File: src/rtl/branch_join_n_if.sv
// Handshake bundle for branch_join_n: per-branch input streams, joined output
// stream, occupancy/watchdog status and the synchronous flush/clear controls.
interface branch_join_n_if #(
  parameter int N_BR  = 2,
  parameter int W     = 32,
  parameter int DEPTH = 4
);
  localparam int CW = $clog2(DEPTH) + 1;

  logic [N_BR-1:0]    in_valid;
  logic [N_BR-1:0]    in_ready;
  logic [N_BR*W-1:0]  in_data;
  logic               out_valid;
  logic               out_ready;
  logic [N_BR*W-1:0]  out_data;
  logic [N_BR*CW-1:0] fill;
  logic               skew_err;
  logic               clr;
  logic               err_clr;

  // Upstream/downstream/control side that drives the join.
  modport master (
    output in_valid, in_data, out_ready, clr, err_clr,
    input  in_ready, out_valid, out_data, fill, skew_err
  );

  // The join itself.
  modport slave (
    input  in_valid, in_data, out_ready, clr, err_clr,
    output in_ready, out_valid, out_data, fill, skew_err
  );
endinterface

File: src/rtl/branch_join_n.sv
// N-branch stream join: one DEPTH-entry FIFO per branch, a joined beat of all
// heads whenever every branch holds data, plus a sticky branch-skew watchdog.
module branch_join_n #(
  parameter int N_BR     = 2,
  parameter int W        = 32,
  parameter int DEPTH    = 4,
  parameter int SKEW_MAX = 8
) (
  input  logic           clk,
  input  logic           rst_n,
  branch_join_n_if.slave bus
);
  localparam int AW  = $clog2(DEPTH);
  localparam int CW  = AW + 1;
  localparam int SCW = $clog2(SKEW_MAX + 1);

  localparam logic [CW-1:0]  FULL_CNT  = CW'(DEPTH);
  localparam logic [SCW-1:0] SKEW_LAST = SCW'(SKEW_MAX - 1);
  localparam logic [SCW-1:0] SKEW_TOP  = SCW'(SKEW_MAX);

  logic [W-1:0]    mem    [N_BR][DEPTH];
  logic [AW-1:0]   wr_ptr [N_BR];
  logic [AW-1:0]   rd_ptr [N_BR];
  logic [CW-1:0]   cnt    [N_BR];

  logic [N_BR-1:0] push;
  logic [N_BR-1:0] nonempty;
  logic            all_ne;
  logic            pop;
  logic            skewed;
  logic            skew_set;
  logic [SCW-1:0]  wd_cnt;
  logic            skew_err_q;

  // Handshake and status decode; everything here depends only on registered
  // state except push/pop, so in_ready never sees out_ready.
  always_comb begin
    // NOTE: every always_comb output gets a default before any conditional
    // assignment so no path can leave it unassigned and infer a latch.
    push          = '0;
    nonempty      = '0;
    bus.in_ready  = '0;
    bus.out_data  = '0;
    bus.fill      = '0;
    for (int i = 0; i < N_BR; i++) begin
      nonempty[i]                 = (cnt[i] != '0);
      bus.in_ready[i]             = (cnt[i] != FULL_CNT);
      push[i]                     = bus.in_valid[i] && (cnt[i] != FULL_CNT);
      bus.out_data[i*W +: W]      = mem[i][rd_ptr[i]];
      bus.fill[i*CW +: CW]        = cnt[i];
    end
    all_ne        = &nonempty;
    bus.out_valid = all_ne;
    pop           = all_ne && bus.out_ready;
    skewed        = (|nonempty) && !all_ne;
    skew_set      = skewed && (wd_cnt == SKEW_LAST);
    bus.skew_err  = skew_err_q;
  end

  // Payload storage. Flush leaves contents alone: out_data is don't-care
  // while out_valid is low, and pointers are what define the FIFO.
  always_ff @(posedge clk or negedge rst_n) begin
    // NOTE: the storage array is reset because the reset state of out_data is
    // defined as zero; a pure data RAM would normally be left unreset.
    if (!rst_n) begin
      for (int i = 0; i < N_BR; i++) begin
        for (int j = 0; j < DEPTH; j++) begin
          mem[i][j] <= '0;
        end
      end
    end else if (!bus.clr) begin
      for (int i = 0; i < N_BR; i++) begin
        if (push[i]) mem[i][wr_ptr[i]] <= bus.in_data[i*W +: W];
      end
    end
  end

  // Pointers wrap naturally at AW bits because DEPTH is a power of two.
  always_ff @(posedge clk or negedge rst_n) begin
    // NOTE: sequential state uses non-blocking assignments so every register
    // samples pre-edge values regardless of statement order.
    if (!rst_n) begin
      for (int i = 0; i < N_BR; i++) begin
        wr_ptr[i] <= '0;
        rd_ptr[i] <= '0;
        cnt[i]    <= '0;
      end
    end else if (bus.clr) begin
      for (int i = 0; i < N_BR; i++) begin
        wr_ptr[i] <= '0;
        rd_ptr[i] <= '0;
        cnt[i]    <= '0;
      end
    end else begin
      for (int i = 0; i < N_BR; i++) begin
        if (push[i]) wr_ptr[i] <= wr_ptr[i] + AW'(1);
        if (pop)     rd_ptr[i] <= rd_ptr[i] + AW'(1);
        case ({push[i], pop})
          2'b10:   cnt[i] <= cnt[i] + CW'(1);
          2'b01:   cnt[i] <= cnt[i] - CW'(1);
          default: cnt[i] <= cnt[i];
        endcase
      end
    end
  end

  // Skew watchdog: counts consecutive cycles where some but not all branches
  // hold data. The flag sets once on the SKEW_MAX-th such cycle and a set in
  // the same cycle overrides err_clr.
  always_ff @(posedge clk or negedge rst_n) begin
    if (!rst_n) begin
      wd_cnt     <= '0;
      skew_err_q <= 1'b0;
    end else if (bus.clr) begin
      wd_cnt     <= '0;
      skew_err_q <= 1'b0;
    end else begin
      if (!skewed)                wd_cnt <= '0;
      else if (wd_cnt != SKEW_TOP) wd_cnt <= wd_cnt + SCW'(1);

      if (skew_set)          skew_err_q <= 1'b1;
      else if (bus.err_clr)  skew_err_q <= 1'b0;
    end
  end
endmodule

File: src/flat_wrapper.sv
// flat-port wrapper written by rule: the top's interface ports become plain ports
module branch_join_n_flat 
#(
  parameter int N_BR     = 2,
  parameter int W        = 32,
  parameter int DEPTH    = 4,
  parameter int SKEW_MAX = 8
)
  (clk, rst_n, bus_in_valid, bus_in_data, bus_out_ready, bus_clr, bus_err_clr, bus_in_ready, bus_out_valid, bus_out_data, bus_fill, bus_skew_err);
  branch_join_n_if #(.N_BR(N_BR), .W(W), .DEPTH(DEPTH)) bus_i ();
  input  logic clk;
  input  logic rst_n;
  input wire logic [$bits(bus_i.in_valid)-1:0] bus_in_valid;
  input wire logic [$bits(bus_i.in_data)-1:0] bus_in_data;
  input wire logic [$bits(bus_i.out_ready)-1:0] bus_out_ready;
  input wire logic [$bits(bus_i.clr)-1:0] bus_clr;
  input wire logic [$bits(bus_i.err_clr)-1:0] bus_err_clr;
  output wire logic [$bits(bus_i.in_ready)-1:0] bus_in_ready;
  output wire logic [$bits(bus_i.out_valid)-1:0] bus_out_valid;
  output wire logic [$bits(bus_i.out_data)-1:0] bus_out_data;
  output wire logic [$bits(bus_i.fill)-1:0] bus_fill;
  output wire logic [$bits(bus_i.skew_err)-1:0] bus_skew_err;
  assign bus_i.in_valid = bus_in_valid;
  assign bus_i.in_data = bus_in_data;
  assign bus_i.out_ready = bus_out_ready;
  assign bus_i.clr = bus_clr;
  assign bus_i.err_clr = bus_err_clr;
  assign bus_in_ready = bus_i.in_ready;
  assign bus_out_valid = bus_i.out_valid;
  assign bus_out_data = bus_i.out_data;
  assign bus_fill = bus_i.fill;
  assign bus_skew_err = bus_i.skew_err;
  branch_join_n #(.N_BR(N_BR), .W(W), .DEPTH(DEPTH), .SKEW_MAX(SKEW_MAX)) u_core (.clk(clk), .rst_n(rst_n), .bus(bus_i));
endmodule
File: config.mk
export PLATFORM = asap7
export DESIGN_NAME = branch_join_n_flat
export DESIGN_NICKNAME = d
export VERILOG_FILES = /design/src/rtl/branch_join_n_if.sv /design/src/rtl/branch_join_n.sv /design/src/flat_wrapper.sv
export SDC_FILE = /design/constraint.sdc
export NUM_CORES = 1
export LEC_CHECK = 0
export BUFFER_PORTS_ARGS = -buffer_cell BUFx2_ASAP7_75t_R
export CAP_MARGIN = 10
export CORE_MARGIN = 2.5
export CORE_UTILIZATION = 60
export CORNER = TC
export DETAILED_ROUTE_END_ITERATION = 8
export PLACE_DENSITY_LB_ADDON = 0.05
export SKIP_CTS_REPAIR_TIMING = 1
export SLEW_MARGIN = 5
export SYNTH_ARGS = -nofsm -noshare
export SYNTH_HDL_FRONTEND = slang
export SYNTH_SLANG_ARGS = --single-unit
File: constraint.sdc
# times in ps, capacitances in fF
create_clock -name clk -period 320 [get_ports clk]
set_input_delay 16 -clock clk [delete_from_list [all_inputs] [get_ports clk]]
set_output_delay 16 -clock clk [all_outputs]
set_load 3 [all_outputs]
==> out/results.ini, run 1 <==
[clock_tree]
clock_path_buffers=3
insertion_delay_ps=94
clock-sinks=275
cts_tree=done
clkTransAtPathRegs_ps=15
htreeDepth=2
cts_root_buffer=BUFx4
cts_buffers=35

[sta]
worst_slew_pin_slew_ps=207
min_period_ps=377
final_hold_viol_count=0
post-route-period-util=1.18
final.setup.worst_slack_ps=-56.6
holdWs_ps=5.73
clock.fmax_mhz=2660
relSlewSlack=0.353
setup_viol=64
clock_skew_ps=5.99
drv_slew=0
grt_setup_unrepaired=true

[drt]
final_antenna_net_count=0
drt_pass1_iterations=4
drt_iter0_drc=476
post-route-drc-count=0
wirelength_um=5570
viasPerCell=7.30
post_drt_wl_per_cell_um=2.28
via_count=17900

[final_layout]
nNetsFinal=2355
final_cell_count_no_fill=2448
final_area_um2=276
final_layout_size_suffix_gt1_frac=0.334
syn_to_final_growth_pct=25.7
diodes=0

[critical_path]
ff2ff_setup_slack_ps=3
path_class=register to output port
rr_endpoint=u_core.mem[169]
worstPathArrival_ps=361
reg2regPathDepth=5
path_max_fanout=33
critical_path_required_ps=304
crit_path_end_kind=output port
critPathLaunchType=register
reg2reg_from=u_core.bus.fill[0]

[pwr]
ir_worst_vdd_uv=4230
finalPower_mw=3.72
p_leak_nw=208
p_per_area_mw_per_mm2=13500

[global_route]
grtUsageTotal=0.0975
grt_pass1_wl_um=7620
overflow=0
grt_pass1_vias=14400
grt_max_degree=131

[place]
dp.final_hpwl_um=3040
routabilityCongestion=0.550
dpl.cell_count=2085
port_buffers=144
placed_cell_area_um2=239

[floorplan]
ios=145
die_h_um=24.1
die-width_um=24.1
die_area_um2=582
core_area_um2=360
start_util=0.609
std_cell_rows=70

[yosys]
synth_flop_cell=DFFASRHQNx1
ys_ff_latch=275
syn_avg_cell_area_um2=0.135
synthArstFlopShare=1.00
syn_area_um2=219
yosysSeqAreaShare=0.475
synthCells=1622
synth_cell_types=35
yosysWarnings=1

[hold_path]
min_path_cells=5
min_from=bus_out_ready
hold_path_end=u_core.bus.fill[4]
hold_path_class=primary input to register

[outcome]
violations=setup timing
status=finished, violations left

[run]
cap_viol_max_count=0

## power breakdown
| part | switching, mW | internal, mW | leakage (nW) | total (mW) |
|---|---|---|---|---|
| Sequential | 0.222 | 1.33 | 47.2 | 1.55 |
| Combinational | 0.604 | 0.675 | 149 | 1.28 |
| Clock | 0.369 | 0.521 | 11.9 | 0.890 |
## layout by cell type (no fill, tap or decap), types with 2 or more instances in the layout
| master | netlist | routed |
|---|---|---|
| AND2x2 | 9 | 9 |
| AND3x1 | 8 | 8 |
| AND4x1 | 196 | 196 |
| AND5x1 | 2 | 2 |
| AO21x1 | 306 | 306 |
| AO21x2 | 78 | 78 |
| AO33x2 | 2 | 2 |
| AOI21x1 | 6 | 6 |
| BUFx10 | 0 | 9 |
| BUFx12f | 7 | 3 |
| BUFx16f | 0 | 5 |
| BUFx2 | 99 | 379 |
| BUFx24 | 0 | 2 |
| BUFx3 | 27 | 93 |
| BUFx4 | 0 | 5 |
| BUFx6f | 10 | 13 |
| BUFx8 | 0 | 47 |
| DFFASRHQNx1 | 275 | 275 |
| INVx1 | 273 | 272 |
| INVx3 | 0 | 2 |
| NAND2x1 | 67 | 41 |
| NAND2x2 | 2 | 28 |
| NAND3x1 | 2 | 2 |
| NAND3x2 | 3 | 3 |
| NOR2x1 | 131 | 128 |
| NOR2x2 | 1 | 4 |
| NOR3x1 | 2 | 2 |
| OA211x2 | 74 | 74 |
| OA21x2 | 5 | 5 |
| OAI21x1 | 7 | 7 |
| OR2x2 | 2 | 2 |
| OR3x1 | 9 | 9 |
| OR4x1 | 4 | 4 |
| TIEHIx1 | 1 | 275 |
| XNOR2x1 | 2 | 2 |
| XNOR2x2 | 4 | 4 |
| XOR2x2 | 2 | 2 |
## sequential cells by signal, summed over array words and instances, names as in the netlist
name and cells:
u_core.wr_ptr 4, u_core.rd_ptr 4, u_core.mem 256, u_core.bus.fill 6, u_core.bus.skew_err 1, u_core.wd_cnt 4
## final cells by class
class / count / area (um^2)
Clock buffer: 60 / 8.97
Tap cell: 140 / 4.08
Inverter: 274 / 12.1
Clock inverter: 1 / 0.0729
Multi-Input combinational cell: 926 / 91.3
Tie cell: 275 / 12.0
Timing Repair Buffer: 497 / 42.6
Sequential cell: 275 / 104
Fill cell: 1819 / 84.8
## worst max path at each step
stage	startpoint	end	depth (start not counted)
2_1_floorplan	u_core.bus.fill[3]	u_core.bus.fill[5]	6
3_3_place_gp	u_core.bus.fill[3]	u_core.mem[89]	5
3_5_place_dp	u_core.bus.fill[3]	u_core.mem[56]	5
4_1_cts	u_core.rd_ptr[2]	bus_out_data[19]	5
5_1_grt	u_core.rd_ptr[2]	bus_out_data[16]	5
6_report	u_core.rd_ptr[2]	bus_out_data[16]	5
## cells in the mapped netlist, types with 2 or more instances
cell / n / area, um^2
AND2x2: 9 / 0.787
AND3x1: 8 / 0.700
AND4x1: 196 / 20.0
AND5x1: 2 / 0.233
AO21x1: 306 / 26.8
AO21x2: 78 / 7.96
AO33x2: 2 / 0.292
AOI21x1: 6 / 0.700
BUFx12f: 7 / 1.84
BUFx2: 99 / 7.22
BUFx3: 27 / 2.36
BUFx4f: 3 / 0.350
BUFx6f: 10 / 1.46
DFFASRHQNx1: 275 / 104
INVx1: 273 / 11.9
NAND2x1: 67 / 5.86
NAND2x2: 2 / 0.292
NAND3x1: 2 / 0.321
NAND3x2: 3 / 0.875
NOR2x1: 131 / 11.5
NOR3x1: 2 / 0.321
OA211x2: 74 / 8.63
OA21x2: 5 / 0.510
OAI21x1: 7 / 0.816
OR2x2: 2 / 0.175
OR3x1: 9 / 0.787
OR4x1: 4 / 0.408
XNOR2x1: 2 / 0.350
XNOR2x2: 4 / 0.642
XOR2x2: 2 / 0.321
## through the flow
| step | utilization | setup WS, ps | TNS (ps) |
|---|---|---|---|
| floorplan | - | 62.5 | 0 |
| global placement | 0.663 | 40.1 | 0 |
| detailed placement | 0.663 | 33.1 | 0 |
| CTS | 0.688 | -39.3 | -1962 |
| global route | 0.765 | -55.7 | -1963 |
| finish | 0.765 | -56.6 | -1273 |
## cell families after synthesis
family                    Yosys count  synth area share
AOI/OAI and AO/OA                 479             0.209
xor gates and xnor gates            8           0.00598
buffers and inverters             420             0.115
DFF                               275             0.475
other                               1          0.000199
and+or+nand+nor                   439             0.194
## worst max-delay path, stage by stage (launching register included)
cell	delay [ps]
DFFASRHQNx1	61
BUFx3	27
BUFx24	28
OA211x2	61
AO21x1	25
BUFx3	23
## routing by layer
metal,GRT usage,routed length (um),up-vias
M7,0,0,-
M6,0,0,0
M5,0.0238,191,0
M4,0.0271,785,169
M3,0.202,2850,1521
M2,0.222,1750,9684
M1,-,-,6504
Note: power is estimated with default switching activity, not from simulation.
==> inputs of run 2 (changes only) <==
--- a/config.mk
+++ b/config.mk
@@ -13,6 +13,7 @@
 export DETAILED_ROUTE_END_ITERATION = 8
 export PLACE_DENSITY_LB_ADDON = 0.05
 export SKIP_CTS_REPAIR_TIMING = 1
+export SKIP_LAST_GASP = 1
 export SLEW_MARGIN = 5
 export SYNTH_ARGS = -nofsm -noshare
 export SYNTH_HDL_FRONTEND = slang
==> run 2 against run 1 <==
Against the previous run:
- routed wire length barely moved
- register-to-register slack got worse by 5 ps
- utilization barely moved
- worst hold slack better by 0.33 ps
- clock-buffer cell count unchanged
- clock power barely moved
- highest routed layer unchanged
- clock skew increased by 0.46 ps
- sequential power about the same
- cell count did not move
- the flow still finishes with violations (setup timing)
==> out/results.ini, run 2 (synthesized netlist as in run 1, its figures left out) <==
[floorplan]
std_cell_rows=70  ; unchanged
die_h_um=24.1  ; unchanged
die_area_um2=582  ; unchanged
ios=145  ; unchanged
die-width_um=24.1  ; unchanged
core_area_um2=360  ; unchanged
start_util=0.609  ; unchanged

[critical_path]
reg2regPathDepth=5  ; unchanged
ff2ff_setup_slack_ps=-1  ; -5 ps
worstPathArrival_ps=362  ; +2 ps
critPathMostFrequentCell=BUFx3
rr_endpoint=u_core.mem[169]
reg2reg_from=u_core.bus.fill[0]
path_class=register to output port
cp_top_family=compound AO/OA/AOI/OAI gates
critPathLaunchType=register
critical_path_required_ps=304  ; about the same
cp_slowest_cell=OA211x2
critPathBufInv=3  ; unchanged
crit_path_end_kind=output port
cpPeakStageDelay_ps=61  ; about the same
path_max_fanout=33  ; unchanged
path_cells=BUFx3 -> BUFx24 -> OA211x2 -> AO21x1 -> BUFx3

[final_layout]
nNetsFinal=2355  ; unchanged
final_area_um2=275  ; about the same
largest_reg_flops=256  ; unchanged
diodes=0  ; unchanged
final_cell_mix=BUFx2, AO21x1, DFFASRHQNx1, TIEHIx1, INVx1
syn_to_final_growth_pct=25.6  ; about the same
regMostFlops=u_core.mem
final_layout_size_suffix_gt1_frac=0.334  ; unchanged
layout_commonest_cell=BUFx2

[clock_tree]
clock_path_buffers=3  ; unchanged
clock-sinks=275  ; unchanged
cts_root_buffer=BUFx4
cts_tree=done
insertion_delay_ps=94  ; about the same
cts_buffers=35  ; unchanged
clkTransAtPathRegs_ps=16  ; about the same
htreeDepth=2  ; unchanged

[sta]
grt_setup_unrepaired=true
final_hold_viol_count=0  ; unchanged
min_period_ps=378  ; +1.65 ps
setup_tns_ps=-1298  ; -24.6 ps
final.setup.worst_slack_ps=-58.3  ; -1.65 ps
drv_slew=0  ; unchanged
worst_slew_pin_slew_ps=222  ; +15.1 ps
relSlewSlack=0.306  ; -0.0472
clock.fmax_mhz=2640  ; -0.43%
post-route-period-util=1.18  ; +0.00514
setup_viol=67  ; +4.7%
clock_skew_ps=6.45  ; +0.458 ps

[place]
port_buffers=144  ; unchanged
routabilityCongestion=0.550  ; unchanged
pre_cts_ws_ps=33.1  ; unchanged
placed_cell_area_um2=239  ; unchanged
dp.final_hpwl_um=3040  ; unchanged

[drt]
drt_iter0_drc=506  ; +6.3%
post-route-drc-count=0  ; unchanged
wl_m2_um=1740  ; -0.52%
final_antenna_net_count=0  ; unchanged
wirelength_um=5570  ; about the same
wl_m3_um=2840  ; -0.21%
drt_pass1_iterations=4  ; unchanged
via_count=17900  ; +0.38%
post_drt_wl_per_cell_um=2.27  ; about the same
viasPerCell=7.33  ; +0.38%
dr_wl_m4_um=790  ; +0.64%

[pwr]
p_per_area_mw_per_mm2=13500  ; about the same
p_leak_nw=208  ; -0.11%
finalPower_mw=3.72  ; about the same
ir_worst_vdd_uv=4230  ; about the same

[hold_path]
hold_path_class=primary input to async pin

[run]
cap_viol_max_count=0  ; unchanged

[outcome]
status=finished, violations left
violations=setup timing

[global_route]
grtUsageTotal=0.0975  ; unchanged
grt_pass1_vias=14400  ; unchanged
grt_pass1_wl_um=7620  ; unchanged
overflow=0  ; unchanged
grt_max_degree=131  ; unchanged

run 2: worst max path at each step:
stage                             startpoint                 end  slack (ps)  depth (start not counted)
after floorplan           u_core.bus.fill[3]  u_core.bus.fill[5]          62                          6
after global placement    u_core.bus.fill[3]      u_core.mem[89]          40                          5
after detailed placement  u_core.bus.fill[3]      u_core.mem[56]          33                          5
after CTS                   u_core.rd_ptr[2]    bus_out_data[19]         -39                          5
after global routing        u_core.rd_ptr[2]    bus_out_data[27]         -57                          6
final                       u_core.rd_ptr[2]    bus_out_data[16]         -58                          5
run 2: metal layers:
layer | vias to the layer above | part of all wire | track usage
M7 | - | 0 | 0
M6 | 0 | 0 | 0
M5 | 0 | 0.035 | 0.0238
M4 | 180 | 0.14 | 0.0271
M3 | 1594 | 0.51 | 0.202
M2 | 9668 | 0.31 | 0.222
M1 | 6504 | - | -
run 2: power by group:
group / total [mW] / internal [mW] / switching, mW
clock network: 0.890 / 0.521 / 0.369
logic: 1.28 / 0.674 / 0.603
registers: 1.55 / 1.33 / 0.222
run 2: stage by stage:
stage	util	hold slack, ps	std cells
2_1_floorplan	-	-5.16	1896
3_3_place_gp	0.663	31.6	2085
3_5_place_dp	0.663	31.6	2085
4_1_cts	0.688	-72.7	2146
5_1_grt	0.764	0.108	2448
6_report	0.764	6.07	2448
run 2: final cells by class:
cell class / count / area, um^2
Clock buffer: 60 / 8.97
Clock inverter: 1 / 0.0729
Fill cell: 1824 / 84.9
Inverter: 274 / 12.1
Multi-Input combinational cell: 926 / 91.3
Sequential cell: 275 / 104
Tap cell: 140 / 4.08
Tie cell: 275 / 12.0
Timing Repair Buffer: 497 / 42.6
run 2: tightest hold or removal path, delay by kind of cell:
family | cells | cell delay, ps
buffers and inverters | 5 | 114
==> inputs of run 3 (changes only) <==
--- a/config.mk
+++ b/config.mk
@@ -11,6 +11,7 @@
 export CORE_UTILIZATION = 60
 export CORNER = TC
 export DETAILED_ROUTE_END_ITERATION = 8
+export MAX_ROUTING_LAYER = M5
 export PLACE_DENSITY_LB_ADDON = 0.05
 export SKIP_CTS_REPAIR_TIMING = 1
 export SKIP_LAST_GASP = 1
==> run 3 against run 2 <==
Against the previous run:
- the run still ends with setup timing unresolved
- worst hold slack lost 0.20 ps
- fmax is 8.1% higher
- global-route usage increased by 2.9 points
- clock power is 1% higher
- non-clock buffer count grew 16
- sequential share of layout area down 0.64 points
- combinational power about the same
==> out/results.ini, run 3 (synthesized netlist as in run 1, its figures left out) <==
[outcome]
status=finished, violations left
violations=setup timing

[place]
routabilityCongestion=0.613  ; +11%
placed_cell_area_um2=239  ; about the same
dp.final_hpwl_um=3050  ; +0.36%
pre_cts_ws_ps=18.8  ; -14.3 ps
port_buffers=144  ; unchanged
dpl.cell_count=2085  ; unchanged

[sta]
worst_slew_pin_slew_ps=231  ; +8.59 ps
clock.fmax_mhz=2860  ; +8.1%
final_hold_viol_count=0  ; unchanged
final.setup.worst_slack_ps=-30.0  ; +28.3 ps
post-route-period-util=1.09  ; -0.0883
drv_slew=0  ; unchanged
relSlewSlack=0.279  ; -0.0268
grt_setup_unrepaired=true
clock_skew_ps=7.01  ; +0.562 ps
setup_viol=111  ; +66%
min_period_ps=350  ; -28.3 ps

[floorplan]
die_h_um=24.1  ; unchanged
die_area_um2=582  ; unchanged
die-width_um=24.1  ; unchanged
std_cell_rows=70  ; unchanged
start_util=0.609  ; unchanged
core_area_um2=360  ; unchanged
ios=145  ; unchanged

[drt]
viasPerCell=7.28  ; -0.65%
wirelength_um=5720  ; +2.8%
post_drt_wl_per_cell_um=2.32  ; +2.1%
final_antenna_net_count=0  ; unchanged
drt_iter0_drc=374  ; -26%
via_count=17900  ; -0.0056%
post-route-drc-count=0  ; unchanged
drt_pass1_iterations=4  ; unchanged

[global_route]
grtUsageTotal=0.126  ; +0.0289
grt_pass1_vias=14200  ; -1.2%
overflow=0  ; unchanged
grt_use_m3=0.201  ; -0.000856
grt_busiest_layer=M2
use_m2=0.218  ; -0.00362
grtUsagem4=0.0309  ; +0.00383
grt_max_degree=131  ; unchanged
grt_pass1_wl_um=7550  ; -0.85%

[final_layout]
final_area_um2=280  ; +1.7%
layout_commonest_cell=BUFx2
nNetsFinal=2371  ; +0.68%
diodes=0  ; unchanged
final_layout_size_suffix_gt1_frac=0.344  ; +0.0102
final_cell_mix=BUFx2, AO21x1, DFFASRHQNx1, TIEHIx1, INVx1
final_cell_count_no_fill=2464  ; +0.65%
syn_to_final_growth_pct=27.8
largest_reg_flops=256  ; unchanged
regMostFlops=u_core.mem

[hold_path]
hold_path_end=u_core.bus.fill[4]
hold_path_class=primary input to register
min_path_cells=6
min_from=bus_in_valid[1]

[pwr]
p_leak_nw=220  ; +5.9%
p_per_area_mw_per_mm2=13500  ; -0.26%
ir_worst_vdd_uv=3710  ; -12%

[critical_path]
ff2ff_setup_slack_ps=-15  ; -14 ps
crit_path_end_kind=output port
critical_path_required_ps=304  ; about the same
reg2regPathDepth=6  ; +1
worstPathArrival_ps=334  ; -28 ps
reg2reg_from=u_core.bus.fill[0]
path_class=register to output port
critPathLaunchType=register
rr_endpoint=u_core.mem[229]
path_max_fanout=8  ; -76%

[clock_tree]
cts_buffers=35  ; unchanged
clock_path_buffers=3  ; unchanged
insertion_delay_ps=95  ; about the same
clkTransAtPathRegs_ps=15  ; about the same
clock-sinks=275  ; unchanged
htreeDepth=2  ; unchanged
cts_tree=done
cts_root_buffer=BUFx4

[run]
cap_viol_max_count=0  ; unchanged

[run 3: cell types whose count changed in the layout (fill, tap and decap cells not counted), sizes merged]
| cell | change |
|---|---|
| BUF | +17 |
| INV | -1 |
[run 3: stage by stage]
step | util | TNS [ps] | hold WS [ps] | total power, mW
after global routing | 0.778 | -2012 | 0.757 | 3.88
after floorplan | - | 0 | -5.16 | 2.41
after global placement | 0.663 | 0 | 31.9 | 2.60
after detailed placement | 0.663 | 0 | 31.1 | 2.62
final | 0.778 | -1541 | 5.87 | 3.77
after CTS | 0.689 | -1881 | -71.3 | 3.51
[run 3: power by group]
part	leakage, nW	total (mW)	internal [mW]	switching, mW
Sequential	47.2	1.56	1.33	0.229
Clock	12.2	0.903	0.536	0.367
Combinational	160	1.31	0.699	0.612
Total	220	3.77	2.56	1.21
[run 3: cell type report]
| cell class | count | area (um^2) |
|---|---|---|
| clock buffers | 61 | 9.20 |
| repair buffers | 513 | 46.4 |
| tie cells | 275 | 12.0 |
| flip-flops and latches | 275 | 104 |
| multi-input cells | 926 | 92.1 |
| well taps | 140 | 4.08 |
| inverters | 274 | 12.1 |
| fillers | 1745 | 80.1 |
[run 3: worst max-delay path by stage]
| stage | startpoint | endpoint | slack (ps) | depth (start not counted) |
|---|---|---|---|---|
| 3_3_place_gp | u_core.bus.fill[3] | u_core.mem[56] | 21 | 5 |
| 4_1_cts | u_core.rd_ptr[0] | bus_out_data[62] | -37 | 4 |
| 6_report | u_core.rd_ptr[0] | bus_out_data[51] | -30 | 7 |
| 3_5_place_dp | u_core.bus.fill[4] | u_core.mem[57] | 19 | 5 |
| 2_1_floorplan | u_core.bus.fill[3] | u_core.bus.fill[5] | 62 | 6 |
| 5_1_grt | u_core.rd_ptr[0] | bus_out_data[51] | -43 | 7 |
[run 3: routing by layer]
| layer | part of all wire | up-vias | routed length, um |
|---|---|---|---|
| M1 | - | 6536 | - |
| M2 | 0.30 | 9632 | 1730 |
| M3 | 0.52 | 1603 | 2960 |
| M4 | 0.15 | 174 | 864 |
| M5 | 0.028 | 0 | 162 |
| M6 | 0 | 0 | 0 |
| M7 | 0 | - | 0 |
[run 3: critical path, cell delays in order, from the launching register on]
cell and delay (ps):
DFFASRHQNx1 63, BUFx6f 27, BUFx12f 21, BUFx16f 25
NAND2x2 8, OA211x2 34, AO21x1 27, BUFx3 24
